===== src/rtl/uart_alu_frame_iface.sv =====
// UART <-> ALU frame interface: assembles A, B and opcode bytes, returns the result LSB byte first.
// Optional checksum byte after the result: define ALU_IFACE_CHECKSUM_EN.
module uart_alu_frame_iface #(
    parameter int NB_BYTE        = 8,
    parameter int NB_DATA        = 16,
    parameter int NB_OPERATION   = 6,
    parameter int TIMEOUT_CYCLES = 100000
) (
    input  logic                    i_clk,
    input  logic                    i_rst,
    input  logic [NB_BYTE-1:0]      i_rx_data,
    input  logic                    i_rx_done,
    input  logic                    i_tx_done,
    input  logic [NB_DATA-1:0]      i_alu_data,
    output logic [NB_DATA-1:0]      o_alu_data_a,
    output logic [NB_DATA-1:0]      o_alu_data_b,
    output logic [NB_OPERATION-1:0] o_alu_data_op,
    output logic [NB_BYTE-1:0]      o_tx_data,
    output logic                    o_tx_start,
    output logic                    o_busy,
    output logic                    o_timeout,
    output logic                    o_overrun
);
    localparam int N_BYTES = NB_DATA / NB_BYTE;
`ifdef ALU_IFACE_CHECKSUM_EN
    localparam int N_TX = N_BYTES + 1;
`else
    localparam int N_TX = N_BYTES;
`endif
    localparam int IDX_W = $clog2(N_BYTES + 2);
    localparam int CNT_W = $clog2(TIMEOUT_CYCLES);
    localparam logic [IDX_W-1:0] LAST_RX = IDX_W'(N_BYTES - 1);
    localparam logic [IDX_W-1:0] LAST_TX = IDX_W'(N_TX - 1);
    localparam logic [CNT_W-1:0] CNT_TC  = CNT_W'(TIMEOUT_CYCLES - 1);

    // state    | meaning
    // RX_A     | collecting operand A bytes
    // RX_B     | collecting operand B bytes
    // RX_OP    | waiting for the opcode byte
    // EXEC     | latch alu result
    // TX_START | pulse uart_tx start with result byte[idx]
    // TX_WAIT  | wait for uart_tx done
    typedef enum logic [2:0] {RX_A, RX_B, RX_OP, EXEC, TX_START, TX_WAIT} state_t;

    state_t             state_q, state_d;
    logic [IDX_W-1:0]   idx_q, idx_d;
    logic [CNT_W-1:0]   cnt_q, cnt_d;
    logic [NB_DATA-1:0] a_q, b_q, res_q;
    logic [NB_OPERATION-1:0] op_q;
    logic               wr_a, wr_b, wr_op, rx_state, started, tmo, ovr;
    logic [NB_BYTE-1:0] tx_byte;
`ifdef ALU_IFACE_CHECKSUM_EN
    logic [NB_BYTE-1:0] csum;
`endif

    always_comb begin
        state_d  = state_q;
        idx_d    = idx_q;
        cnt_d    = cnt_q;
        wr_a     = 1'b0;
        wr_b     = 1'b0;
        wr_op    = 1'b0;
        tmo      = 1'b0;
        ovr      = 1'b0;
        rx_state = (state_q == RX_A) || (state_q == RX_B) || (state_q == RX_OP);
        started  = !((state_q == RX_A) && (idx_q == '0));
        if (rx_state) begin
            if (i_rx_done) begin
                cnt_d = '0;
                case (state_q)
                    RX_A: begin
                        wr_a = 1'b1;
                        if (idx_q == LAST_RX) begin
                            state_d = RX_B;
                            idx_d   = '0;
                        end else begin
                            idx_d = idx_q + IDX_W'(1);
                        end
                    end
                    RX_B: begin
                        wr_b = 1'b1;
                        if (idx_q == LAST_RX) begin
                            state_d = RX_OP;
                            idx_d   = '0;
                        end else begin
                            idx_d = idx_q + IDX_W'(1);
                        end
                    end
                    default: begin
                        wr_op   = 1'b1;
                        state_d = EXEC;
                        idx_d   = '0;
                    end
                endcase
            end else if (started) begin
                // a byte arriving on the terminal count is taken above instead
                if (cnt_q == CNT_TC) begin
                    tmo     = 1'b1;
                    state_d = RX_A;
                    idx_d   = '0;
                    cnt_d   = '0;
                end else begin
                    cnt_d = cnt_q + CNT_W'(1);
                end
            end
        end else begin
            ovr = i_rx_done;
            case (state_q)
                EXEC:     state_d = TX_START;
                TX_START: state_d = TX_WAIT;
                TX_WAIT: begin
                    if (i_tx_done) begin
                        if (idx_q == LAST_TX) begin
                            state_d = RX_A;
                            idx_d   = '0;
                        end else begin
                            state_d = TX_START;
                            idx_d   = idx_q + IDX_W'(1);
                        end
                    end
                end
                default: ;
            endcase
        end
    end

    always_comb begin
        tx_byte = '0;
        for (int i = 0; i < N_BYTES; i++) begin
            if (idx_q == IDX_W'(i)) tx_byte = res_q[i*NB_BYTE +: NB_BYTE];
        end
`ifdef ALU_IFACE_CHECKSUM_EN
        csum = '0;
        for (int i = 0; i < N_BYTES; i++) csum = csum ^ res_q[i*NB_BYTE +: NB_BYTE];
        if (idx_q == IDX_W'(N_BYTES)) tx_byte = csum;
`endif
    end

    always_ff @(posedge i_clk) begin
        if (!i_rst) begin
            state_q <= RX_A;
            idx_q   <= '0;
            cnt_q   <= '0;
            a_q     <= '0;
            b_q     <= '0;
            op_q    <= '0;
            res_q   <= '0;
        end else begin
            state_q <= state_d;
            idx_q   <= idx_d;
            cnt_q   <= cnt_d;
            if (state_q == EXEC) res_q <= i_alu_data;
            for (int i = 0; i < N_BYTES; i++) begin
                if (wr_a && idx_q == IDX_W'(i)) a_q[i*NB_BYTE +: NB_BYTE] <= i_rx_data;
                if (wr_b && idx_q == IDX_W'(i)) b_q[i*NB_BYTE +: NB_BYTE] <= i_rx_data;
            end
            if (wr_op) op_q <= i_rx_data[NB_OPERATION-1:0];
        end
    end

    assign o_alu_data_a  = a_q;
    assign o_alu_data_b  = b_q;
    assign o_alu_data_op = op_q;
    assign o_tx_start    = (state_q == TX_START);
    assign o_tx_data     = o_tx_start ? tx_byte : '0;
    assign o_busy        = !rx_state;
    assign o_timeout     = tmo;
    assign o_overrun     = ovr;
endmodule


===== config.mk =====
export PLATFORM = ihp-sg13g2
export DESIGN_NAME = uart_alu_frame_iface
export DESIGN_NICKNAME = d
export VERILOG_FILES = /design/src/rtl/uart_alu_frame_iface.sv
export SDC_FILE = /design/constraint.sdc
export NUM_CORES = 1
export LEC_CHECK = 0
export BUFFER_PORTS_ARGS = -buffer_cell sg13g2_buf_4
export CAP_MARGIN = 0
export CORE_AREA = 25 25 140 143
export CTS_CLUSTER_DIAMETER = 40
export CTS_CLUSTER_SIZE = 7
export DETAILED_ROUTE_END_ITERATION = 7
export DIE_AREA = 0 0 165 168
export MAX_ROUTING_LAYER = Metal4
export PLACE_DENSITY_LB_ADDON = 0.2
export RECOVER_POWER = 25
export SETUP_SLACK_MARGIN = 0.4
export SLEW_MARGIN = 40
export SYNTH_ARGS = -nofsm -noshare
export SYNTH_HDL_FRONTEND = slang
export SYNTH_SLANG_ARGS = --single-unit

===== constraint.sdc =====
create_clock -name i_clk -period 1.24 [get_ports i_clk]
set_input_delay 0 -clock i_clk [delete_from_list [all_inputs] [get_ports i_clk]]
set_output_delay 0 -clock i_clk [all_outputs]
set_load 0.1 [all_outputs]

==> flow_summary.ini, run 1 <==
[status]
outcome = complete, but fails checks
violations = fanout limit, setup timing

[worst_setup_path]
crit_type = flop to flop
reg2reg_depth = 10
critPathLaunchType = flop
critPathCaptureType = flop
required_ns = 1.46
critPathSlowestCell = dfrbpq_1
r2r_slack_ns = -0.17
cp_cell_sequence = nand3_1 -> nor4_2 -> buf_1 -> buf_1 -> buf_2 -> buf_2 -> nand4_1 -> buf_2 -> nand2_2 -> a21oi_2
path_max_fanout = 3
slowest_delay_ns = 0.20
crit_path_frequent_cell = buf_2
crit_arrival_ns = 1.63

[floorplanning]
die-area_mm2 = 0.02772
n_tap_cell = 0
num_rows = 30
core_mm2 = 0.01295
die_w_um = 165
die_y_um = 168
io_pins = 78
start_util_pct = 54.24

[sta]
rsz0062_at_grt = yes
fin_ws_ns = -0.1678
setup_violations = 43
finalMaxSlewViolations = 0
period_share_pct = 113.5
period_needed_ns = 1.408
slew-limit-headroom_pct = 81.91
drv_fanout = 1
skew_ns = 0.006747
tightestPinTransition_ns = 0.4536
hold_viol_final = 0
fmax_ghz = 0.7103

[clock_tree]
cts.path.max_buffers = 2
htree_levels = 4
cts_inserted_buffers = 17
cts.sinks = 76
clk_pin_slew_ns = 0.04
cts_tree = done
clock_latency_ns = 0.34
cts_root_buf = buf_4

[min_path]
hold-path-cell-count = 5
min_path_type = input port to flop

[routing]
wl_metal3_um = 8324
metal2_length_um = 12480
wl_per_cell_um = 32.68
postRouteAntennaNets = 0
post_drt_via_cell_ratio = 6.390
first_iter_violations = 562
metal4_wirelength_um = 2561
drc = 0
vias = 4569
totalWireLength_um = 23370
first_pass_iters = 5

[logic_synthesis]
synth_warnings = 1
synthCells = 414
ys_types = 33
yosysSeqAreaShare_pct = 52.98
syn_avg_cell_area_um2 = 16.97
yosysTopAreaCell = dfrbpq_1
yosysTopAreaCellShare_pct = 52.98
synth_area_mm2 = 0.007027
ys_top_cells_by_count = dfrbpq_1, a21oi_1, nand2_1, o21ai_1, nand2b_1
ys_top_cells_by_area = dfrbpq_1, a21oi_1, nand2_1, mux2_1, o21ai_1
synth_most_common_cell = dfrbpq_1
synth_flop_cell = dfrbpq_1
ys_ff_latch = 76

[global_route]
gr-total-overflow = 0
grt_pass1_wl_um = 27720
grt_max_degree = 17
grt_antenna_before_repair = 0
grt_pass1_vias = 3958
grtUsageTotal_pct = 12.20

[placed_design]
io_buffers = 77
placed_cell_area_mm2 = 0.008833
gp_congestion = 0.6050
hpwl_um = 11360

[power_and_ir_drop]
p_total_mw = 6.155
pwr_density_cell_mw_per_mm2 = 542.9
vdd_drop_max_uv = 12420
p_leak_nw = 233.4

[final_layout]
area_delta_synth_final_pct = 61.32
n_antenna_cell = 0
design_area_mm2 = 0.01134
register_area_mm2 = 0.003743
drive_gt1_share_pct = 35.38
fin_nets = 731
fillerInstances = 341
multiInputGateArea_mm2 = 0.003406

[run]
maxCapViolCount = 0
-- area by class of cell --
| type | instances | share of cell area [%] |
|---|---|---|
| Sequential cell | 76 | 33.02 |
| Multi-Input combinational cell | 305 | 30.04 |
| Timing Repair Buffer | 220 | 27.32 |
| Tie cell | 76 | 4.866 |
| Clock buffer | 27 | 4.097 |
| Inverter | 7 | 0.4641 |
| Clock inverter | 4 | 0.1921 |
-- final timing paths --
path | endpoint | from
setup reg to reg | idx_q[0] | cnt_q[10]
hold reg to reg | res_q[5] | res_q[5]
setup / recovery | idx_q[0] | cnt_q[10]
hold / removal | cnt_q[13] | i_rst
-- registers in the layout (all words and copies together) (netlist names) --
name and flops:
cnt_q 17, o_alu_data_a 16, o_alu_data_b 16, idx_q 2
state_q 3, res_q 16, o_alu_data_op 6
-- where the power goes --
group	internal (mW)	total [mW]	switching, mW
logic	0.373	0.882	0.509
clock network	1.07	1.84	0.763
registers	3.40	3.43	0.0344
total	4.85	6.15	1.31
-- per-layer routing --
layer | global-route usage [%] | share of wire (%)
Metal5 | - | 0
Metal3 | 12.13 | 36
Metal2 | 24.04 | 53
Metal4 | 0.4333 | 11
-- metrics by stage --
step / util [%] / hold slack (ns) / TNS, ns / instances / worst slack (ns)
after global placement: 68.18 / 0.1720 / 0 / 583 / 0.07807
after detailed placement: 68.18 / 0.1749 / 0 / 583 / 0.03363
after global routing: 87.51 / 0.05114 / -5.930 / 715 / -0.2471
final: 87.51 / 0.06145 / -2.934 / 715 / -0.1678
after floorplan: - / 0.1032 / -0.5766 / 489 / -0.07208
after CTS: 83.05 / 0.03065 / 0 / 692 / 0.006002
-- cell families after synthesis --
family	after synthesis	synth area share (%)
DFF	76	52.98
other	1	0.1033
AOI/OAI and AO/OA	92	12.06
muxes	17	4.389
xor gates and xnor gates	10	2.066
buffers and inverters	32	4.854
and+or+nand+nor	186	23.55
-- placed cells by master (no fill, tap or decap), types with 3 or more instances in the layout --
cell and count:
buf_4 49, nor2_2 16, dfrbpq_1 65, a21oi_1 23, and4_2 3, and2_1 21
nand2b_1 30, nor2b_1 15, nand3_1 11, nand2_2 42, buf_2 20, nand4_1 12
mux2_1 17, tiehi 76, nand2_1 8, buf_8 53, nor3_2 4, and2_2 3
inv_1 9, nor4_2 5, nor2_1 12, o21ai_1 31, a21oi_2 37, dfrbpq_2 11
buf_1 91, dlygate4sd3_1 27, buf_16 7, xor2_1 9
-- repair_timing --
action                                  4_1_cts  5_1_grt
setup buffers                                51       23
gates resized for setup                     104       85
gates cloned                                  0        0
endpoints found under the setup margin       88       88
hold buffers                                 27        0
pin swaps                                    50       47
hold endpoints to repair                     65        0
-- critical path, delay by kind of cell (launching register included) --
kind,cells,cell delay [ns]
and+or+nand+nor,4,0.55
buffers and inverters,5,0.47
DFF,1,0.20
AOI/OAI and AO/OA,1,0.07
Power figures use the tool's default switching activity.
==> run 2: changes to the inputs <==
--- a/config.mk
+++ b/config.mk
@@ -13,7 +13,7 @@
 export DETAILED_ROUTE_END_ITERATION = 7
 export DIE_AREA = 0 0 165 168
 export MAX_ROUTING_LAYER = Metal4
-export PLACE_DENSITY_LB_ADDON = 0.2
+export PLACE_DENSITY_LB_ADDON = 0.3
 export RECOVER_POWER = 25
 export SETUP_SLACK_MARGIN = 0.4
 export SLEW_MARGIN = 40
==> flow_summary.ini, run 2 (same netlist as run 1, synthesis figures left out) <==
[status]
outcome = complete, but fails checks
violations = fanout limit, setup timing

[global_route]
gr-total-overflow = 0
grt_pass1_vias = 3951
grtUsageTotal_pct = 12.01
grt_antenna_before_repair = 0
grt_max_degree = 17
grt_pass1_wl_um = 27100

[sta]
skew_ns = 0.005611
finalMaxSlewViolations = 0
setup_violations = 7
fmax_ghz = 0.7764
tightestPinTransition_ns = 0.4511
hold_viol_final = 0
rsz0062_at_grt = yes
slew-limit-headroom_pct = 82.01
drv_fanout = 1
period_share_pct = 103.9
period_needed_ns = 1.288
fin_ws_ns = -0.04801

[routing]
postRouteAntennaNets = 0
wl_metal3_um = 7520
first_iter_violations = 415
first_pass_iters = 5
totalWireLength_um = 21160
top_layer = Metal4
metal2_length_um = 11270
wl_per_cell_um = 29.93
drc = 0
post_drt_via_cell_ratio = 6.037
metal4_wirelength_um = 2370
vias = 4268

[final_layout]
area_delta_synth_final_pct = 57.11
largest_register_ffs = 17
final_common_cell = buf_1
layout_common_cells = buf_1, tiehi, dfrbpq_1
max_flop_register = cnt_q
instances_no_fill = 707
fin_nets = 722
drive_gt1_share_pct = 33.10
n_antenna_cell = 0

[worst_setup_path]
critPathBufInv = 3
cp_cell_sequence = buf_1 -> nor4_2 -> buf_2 -> a21oi_2 -> buf_8 -> nor2_2 -> o21ai_1 -> o21ai_1
critPathLaunchType = flop
crit_arrival_ns = 1.48
reg2reg_to = cnt_q[12]
critPathSlowestCell = dfrbpq_2
crit_path_frequent_cell = o21ai_1
reg2reg_from = state_q[1]
reg2reg_depth = 8
required_ns = 1.43
slowest_delay_ns = 0.21
critPathTopFamily = buffers and inverters
r2r_slack_ns = -0.05
path_max_fanout = 4
critPathCaptureType = flop
crit_type = flop to flop

[clock_tree]
cts.path.max_buffers = 2
cts.sinks = 76
htree_levels = 4
cts_root_buf = buf_4
clock_latency_ns = 0.33
cts_tree = done
clk_pin_slew_ns = 0.04
cts_inserted_buffers = 17

[power_and_ir_drop]
pwr_density_cell_mw_per_mm2 = 553.2
vdd_drop_max_uv = 29650
p_total_mw = 6.108
p_leak_nw = 241.2

[floorplanning]
die-area_mm2 = 0.02772
num_rows = 30
die_y_um = 168
start_util_pct = 54.24
core_mm2 = 0.01295
io_pins = 78
die_w_um = 165
n_tap_cell = 0

[placed_design]
gp_congestion = 0.6153
place_inst = 582
io_buffers = 77
hpwl_um = 11560

[run]
maxCapViolCount = 0

[min_path]
min_path_type = input port to flop
whs_endpoint = state_q[0]
hold_path_startpoint = i_rst
hold-path-cell-count = 4
## run 2: worst max-delay path by stage
stage,depth (start not counted),end,from
CTS,7,o_tx_data[6],state_q[1]
finish,8,cnt_q[12],state_q[1]
floorplan,5,o_tx_data[0],state_q[2]
global placement,5,cnt_q[5],cnt_q[7]
global route,8,cnt_q[12],state_q[0]
detailed placement,5,cnt_q[10],cnt_q[7]
## run 2: stage by stage
| stage | setup WS, ns | hold WS (ns) | utilization (%) | setup TNS, ns | instance area (um^2) |
|---|---|---|---|---|---|
| finish | -0.04801 | 0.07971 | 85.22 | -0.1364 | 11040 |
| global route | -0.1127 | 0.06915 | 85.22 | -1.621 | 11040 |
| floorplan | -0.07208 | 0.1032 | - | -0.5766 | 7764 |
| CTS | -0.01304 | 0.004293 | 81.19 | -0.01304 | 10520 |
| detailed placement | 0.01418 | 0.1762 | 68.26 | 0 | 8843 |
| global placement | 0.02905 | 0.1706 | 68.26 | 0 | 8843 |
## run 2: repair_timing
item	CTS	global route
endpoints found under the setup margin	88	88
hold buffers	29	0
setup buffers	36	28
resized for setup	71	94
pin swaps	30	33
endpoints found under the hold margin	65	0
## run 2: area by class of cell
cell class,instances,area [um^2]
clock buffer,28,471.7
clock inverter,4,21.77
fill,384,1914
inverter,7,52.62
multi-input combinational,305,3340
sequential,76,3739
tie,76,551.6
timing repair buffer,211,2863
## run 2: power by group
group / total (mW) / switching [mW] / internal, mW
logic: 0.862 / 0.490 / 0.372
registers: 3.43 / 0.0280 / 3.40
clock network: 1.82 / 0.736 / 1.08
total: 6.11 / 1.25 / 4.85
## run 2: layer usage
metal	up-vias	GRT usage (%)
Metal1	1974	-
Metal2	1990	23.80
Metal3	304	11.59
Metal4	0	0.7382
Metal5	-	-
## run 2: worst min-delay path, stage by stage
cell and delay [ns]:
buf_4 0.07, buf_1 0.13, nand4_1 0.08, nand2_1 0.08
==> run 3: changes to the inputs <==
--- a/config.mk
+++ b/config.mk
@@ -12,6 +12,7 @@
 export CTS_CLUSTER_SIZE = 7
 export DETAILED_ROUTE_END_ITERATION = 7
 export DIE_AREA = 0 0 165 168
+export GPL_TIMING_DRIVEN = 0
 export MAX_ROUTING_LAYER = Metal4
 export PLACE_DENSITY_LB_ADDON = 0.3
 export RECOVER_POWER = 25
==> flow_summary.ini, run 3 (same netlist as run 1, synthesis figures left out) <==
[status]
outcome = complete, but fails checks
violations = fanout limit, setup timing

[worst_setup_path]
critPathCaptureType = flop
r2r_slack_ns = -0.32
reg2reg_to = state_q[0]
crit_arrival_ns = 1.77
crit_type = flop to flop
critPathLaunchType = flop
path_max_fanout = 4
reg2reg_from = state_q[1]
required_ns = 1.45
reg2reg_depth = 11

[sta]
fmax_ghz = 0.6404
drv_fanout = 1
rsz0062_at_grt = yes
fin_ws_ns = -0.3216
finalMaxSlewViolations = 0
slew-limit-headroom_pct = 82.31
tightestPinTransition_ns = 0.4436
hold_viol_final = 0
period_needed_ns = 1.562
setup_violations = 77
skew_ns = 0.004462
period_share_pct = 125.9

[floorplanning]
core_mm2 = 0.01295
n_tap_cell = 0
io_pins = 78
die_w_um = 165
num_rows = 30
die_y_um = 168
die-area_mm2 = 0.02772
start_util_pct = 54.24

[final_layout]
fin_nets = 726
largest_register_ffs = 17
fillerInstances = 325
register_area_mm2 = 0.003738
n_antenna_cell = 0
layout_common_cells = tiehi, buf_1, dfrbpq_1
design_area_mm2 = 0.01161
max_flop_register = cnt_q
drive_gt1_share_pct = 33.61
fin_util_pct = 89.62
final_common_cell = tiehi
area_delta_synth_final_pct = 65.22
multiInputGateArea_mm2 = 0.003293

[power_and_ir_drop]
vdd_drop_max_uv = 6397
pwr_density_cell_mw_per_mm2 = 533.6
p_leak_nw = 228.1

[routing]
vias = 4531
wl_per_cell_um = 34.07
first_iter_violations = 435
drc = 0
totalWireLength_um = 24230
postRouteAntennaNets = 0
post_drt_via_cell_ratio = 6.373
first_pass_iters = 5

[clock_tree]
clock_latency_ns = 0.34
cts_inserted_buffers = 17
clk_pin_slew_ns = 0.04
cts_tree = done
htree_levels = 4
cts.sinks = 76
cts.path.max_buffers = 2
cts_root_buf = buf_4

[global_route]
grt_pass1_wl_um = 31750
grtUsageTotal_pct = 14.17
grt_pass1_vias = 4239
grt_antenna_before_repair = 0
gr-total-overflow = 0
grt_max_degree = 17

[min_path]
hold_path_startpoint = i_rst
min_path_type = input port to flop
hold-path-cell-count = 3
whs_endpoint = o_alu_data_a[14]

[placed_design]
gp_congestion = 0.6177
placed_cell_area_mm2 = 0.009012
pre_cts_slack_ns = -0.3097
io_buffers = 76
hpwl_um = 12070

[run]
maxCapViolCount = 0
-- run 3: cell types whose count changed in the layout (fill, tap and decap cells not counted), moves of 12 or more --
cell / previous run / this run
buf_16: 3 / 15
buf_1: 83 / 71
buf_2: 29 / 15
buf_4: 42 / 59
-- run 3: worst max path at each step --
stage | start | to | slack [ns] | cells past startpoint
after global routing | state_q[1] | state_q[0] | -0.38 | 11
after CTS | state_q[1] | o_tx_data[7] | -0.02 | 8
after global placement | cnt_q[0] | cnt_q[14] | 0.04 | 5
after detailed placement | state_q[1] | res_q[13] | -0.31 | 9
final | state_q[1] | state_q[0] | -0.32 | 11
after floorplan | state_q[2] | o_tx_data[0] | -0.07 | 5
-- run 3: worst max-delay path, stage by stage (launching register included) --
cell and delay [ns]:
dfrbpq_2 0.21, buf_16 0.08, buf_16 0.07, buf_8 0.07, nor4_2 0.27, buf_1 0.14
buf_1 0.07, nand2b_1 0.07, nand4_1 0.10, buf_1 0.12, nand4_1 0.15, nand2_1 0.09
-- run 3: cell type report --
class / count / share of cell area (%)
Inverter: 7 / 0.4845
Tie cell: 76 / 4.751
Buffer: 25 / 4.469
Sequential cell: 76 / 32.19
Multi-Input combinational cell: 305 / 28.36
Timing Repair Buffer: 190 / 25.49
Clock buffer: 28 / 4.063
Clock inverter: 4 / 0.1875
-- run 3: routing by layer --
layer / part of all wire (%) / wire (um) / up-vias / GRT usage (%)
Metal1: - / - / 1983 / -
Metal2: 50 / 12230 / 2185 / 28.23
Metal3: 36 / 8715 / 363 / 13.07
Metal4: 14 / 3283 / 0 / 1.493
Metal5: 0 / 0 / - / -
-- run 3: power breakdown --
group	internal (mW)	switching, mW	total [mW]
Clock	1.08	0.766	1.85
Sequential	3.40	0.0368	3.44
Combinational	0.400	0.509	0.910
Total	4.88	1.31	6.20
-- run 3: repair_timing --
| action | in CTS | in global routing |
|---|---|---|
| endpoints found under the hold margin | 59 | 0 |
| resized for setup | 126 | 49 |
| setup buffers | 55 | 12 |
| endpoints found under the setup margin | 88 | 88 |
| pin swaps | 41 | 32 |
| hold buffers | 27 | 0 |
-- run 3: per-stage QoR --
stage                     total power [mW]  setup TNS (ns)  std cells  hold WS [ns]
after floorplan                      3.892         -0.5766        489        0.1032
after global placement               4.070               0        565        0.1706
after detailed placement             4.096          -8.062        585        0.1735
after CTS                            6.044         -0.1359        699       0.02752
after global routing                 6.336          -12.14        711       0.07789
final                                6.195          -7.945        711       0.09522
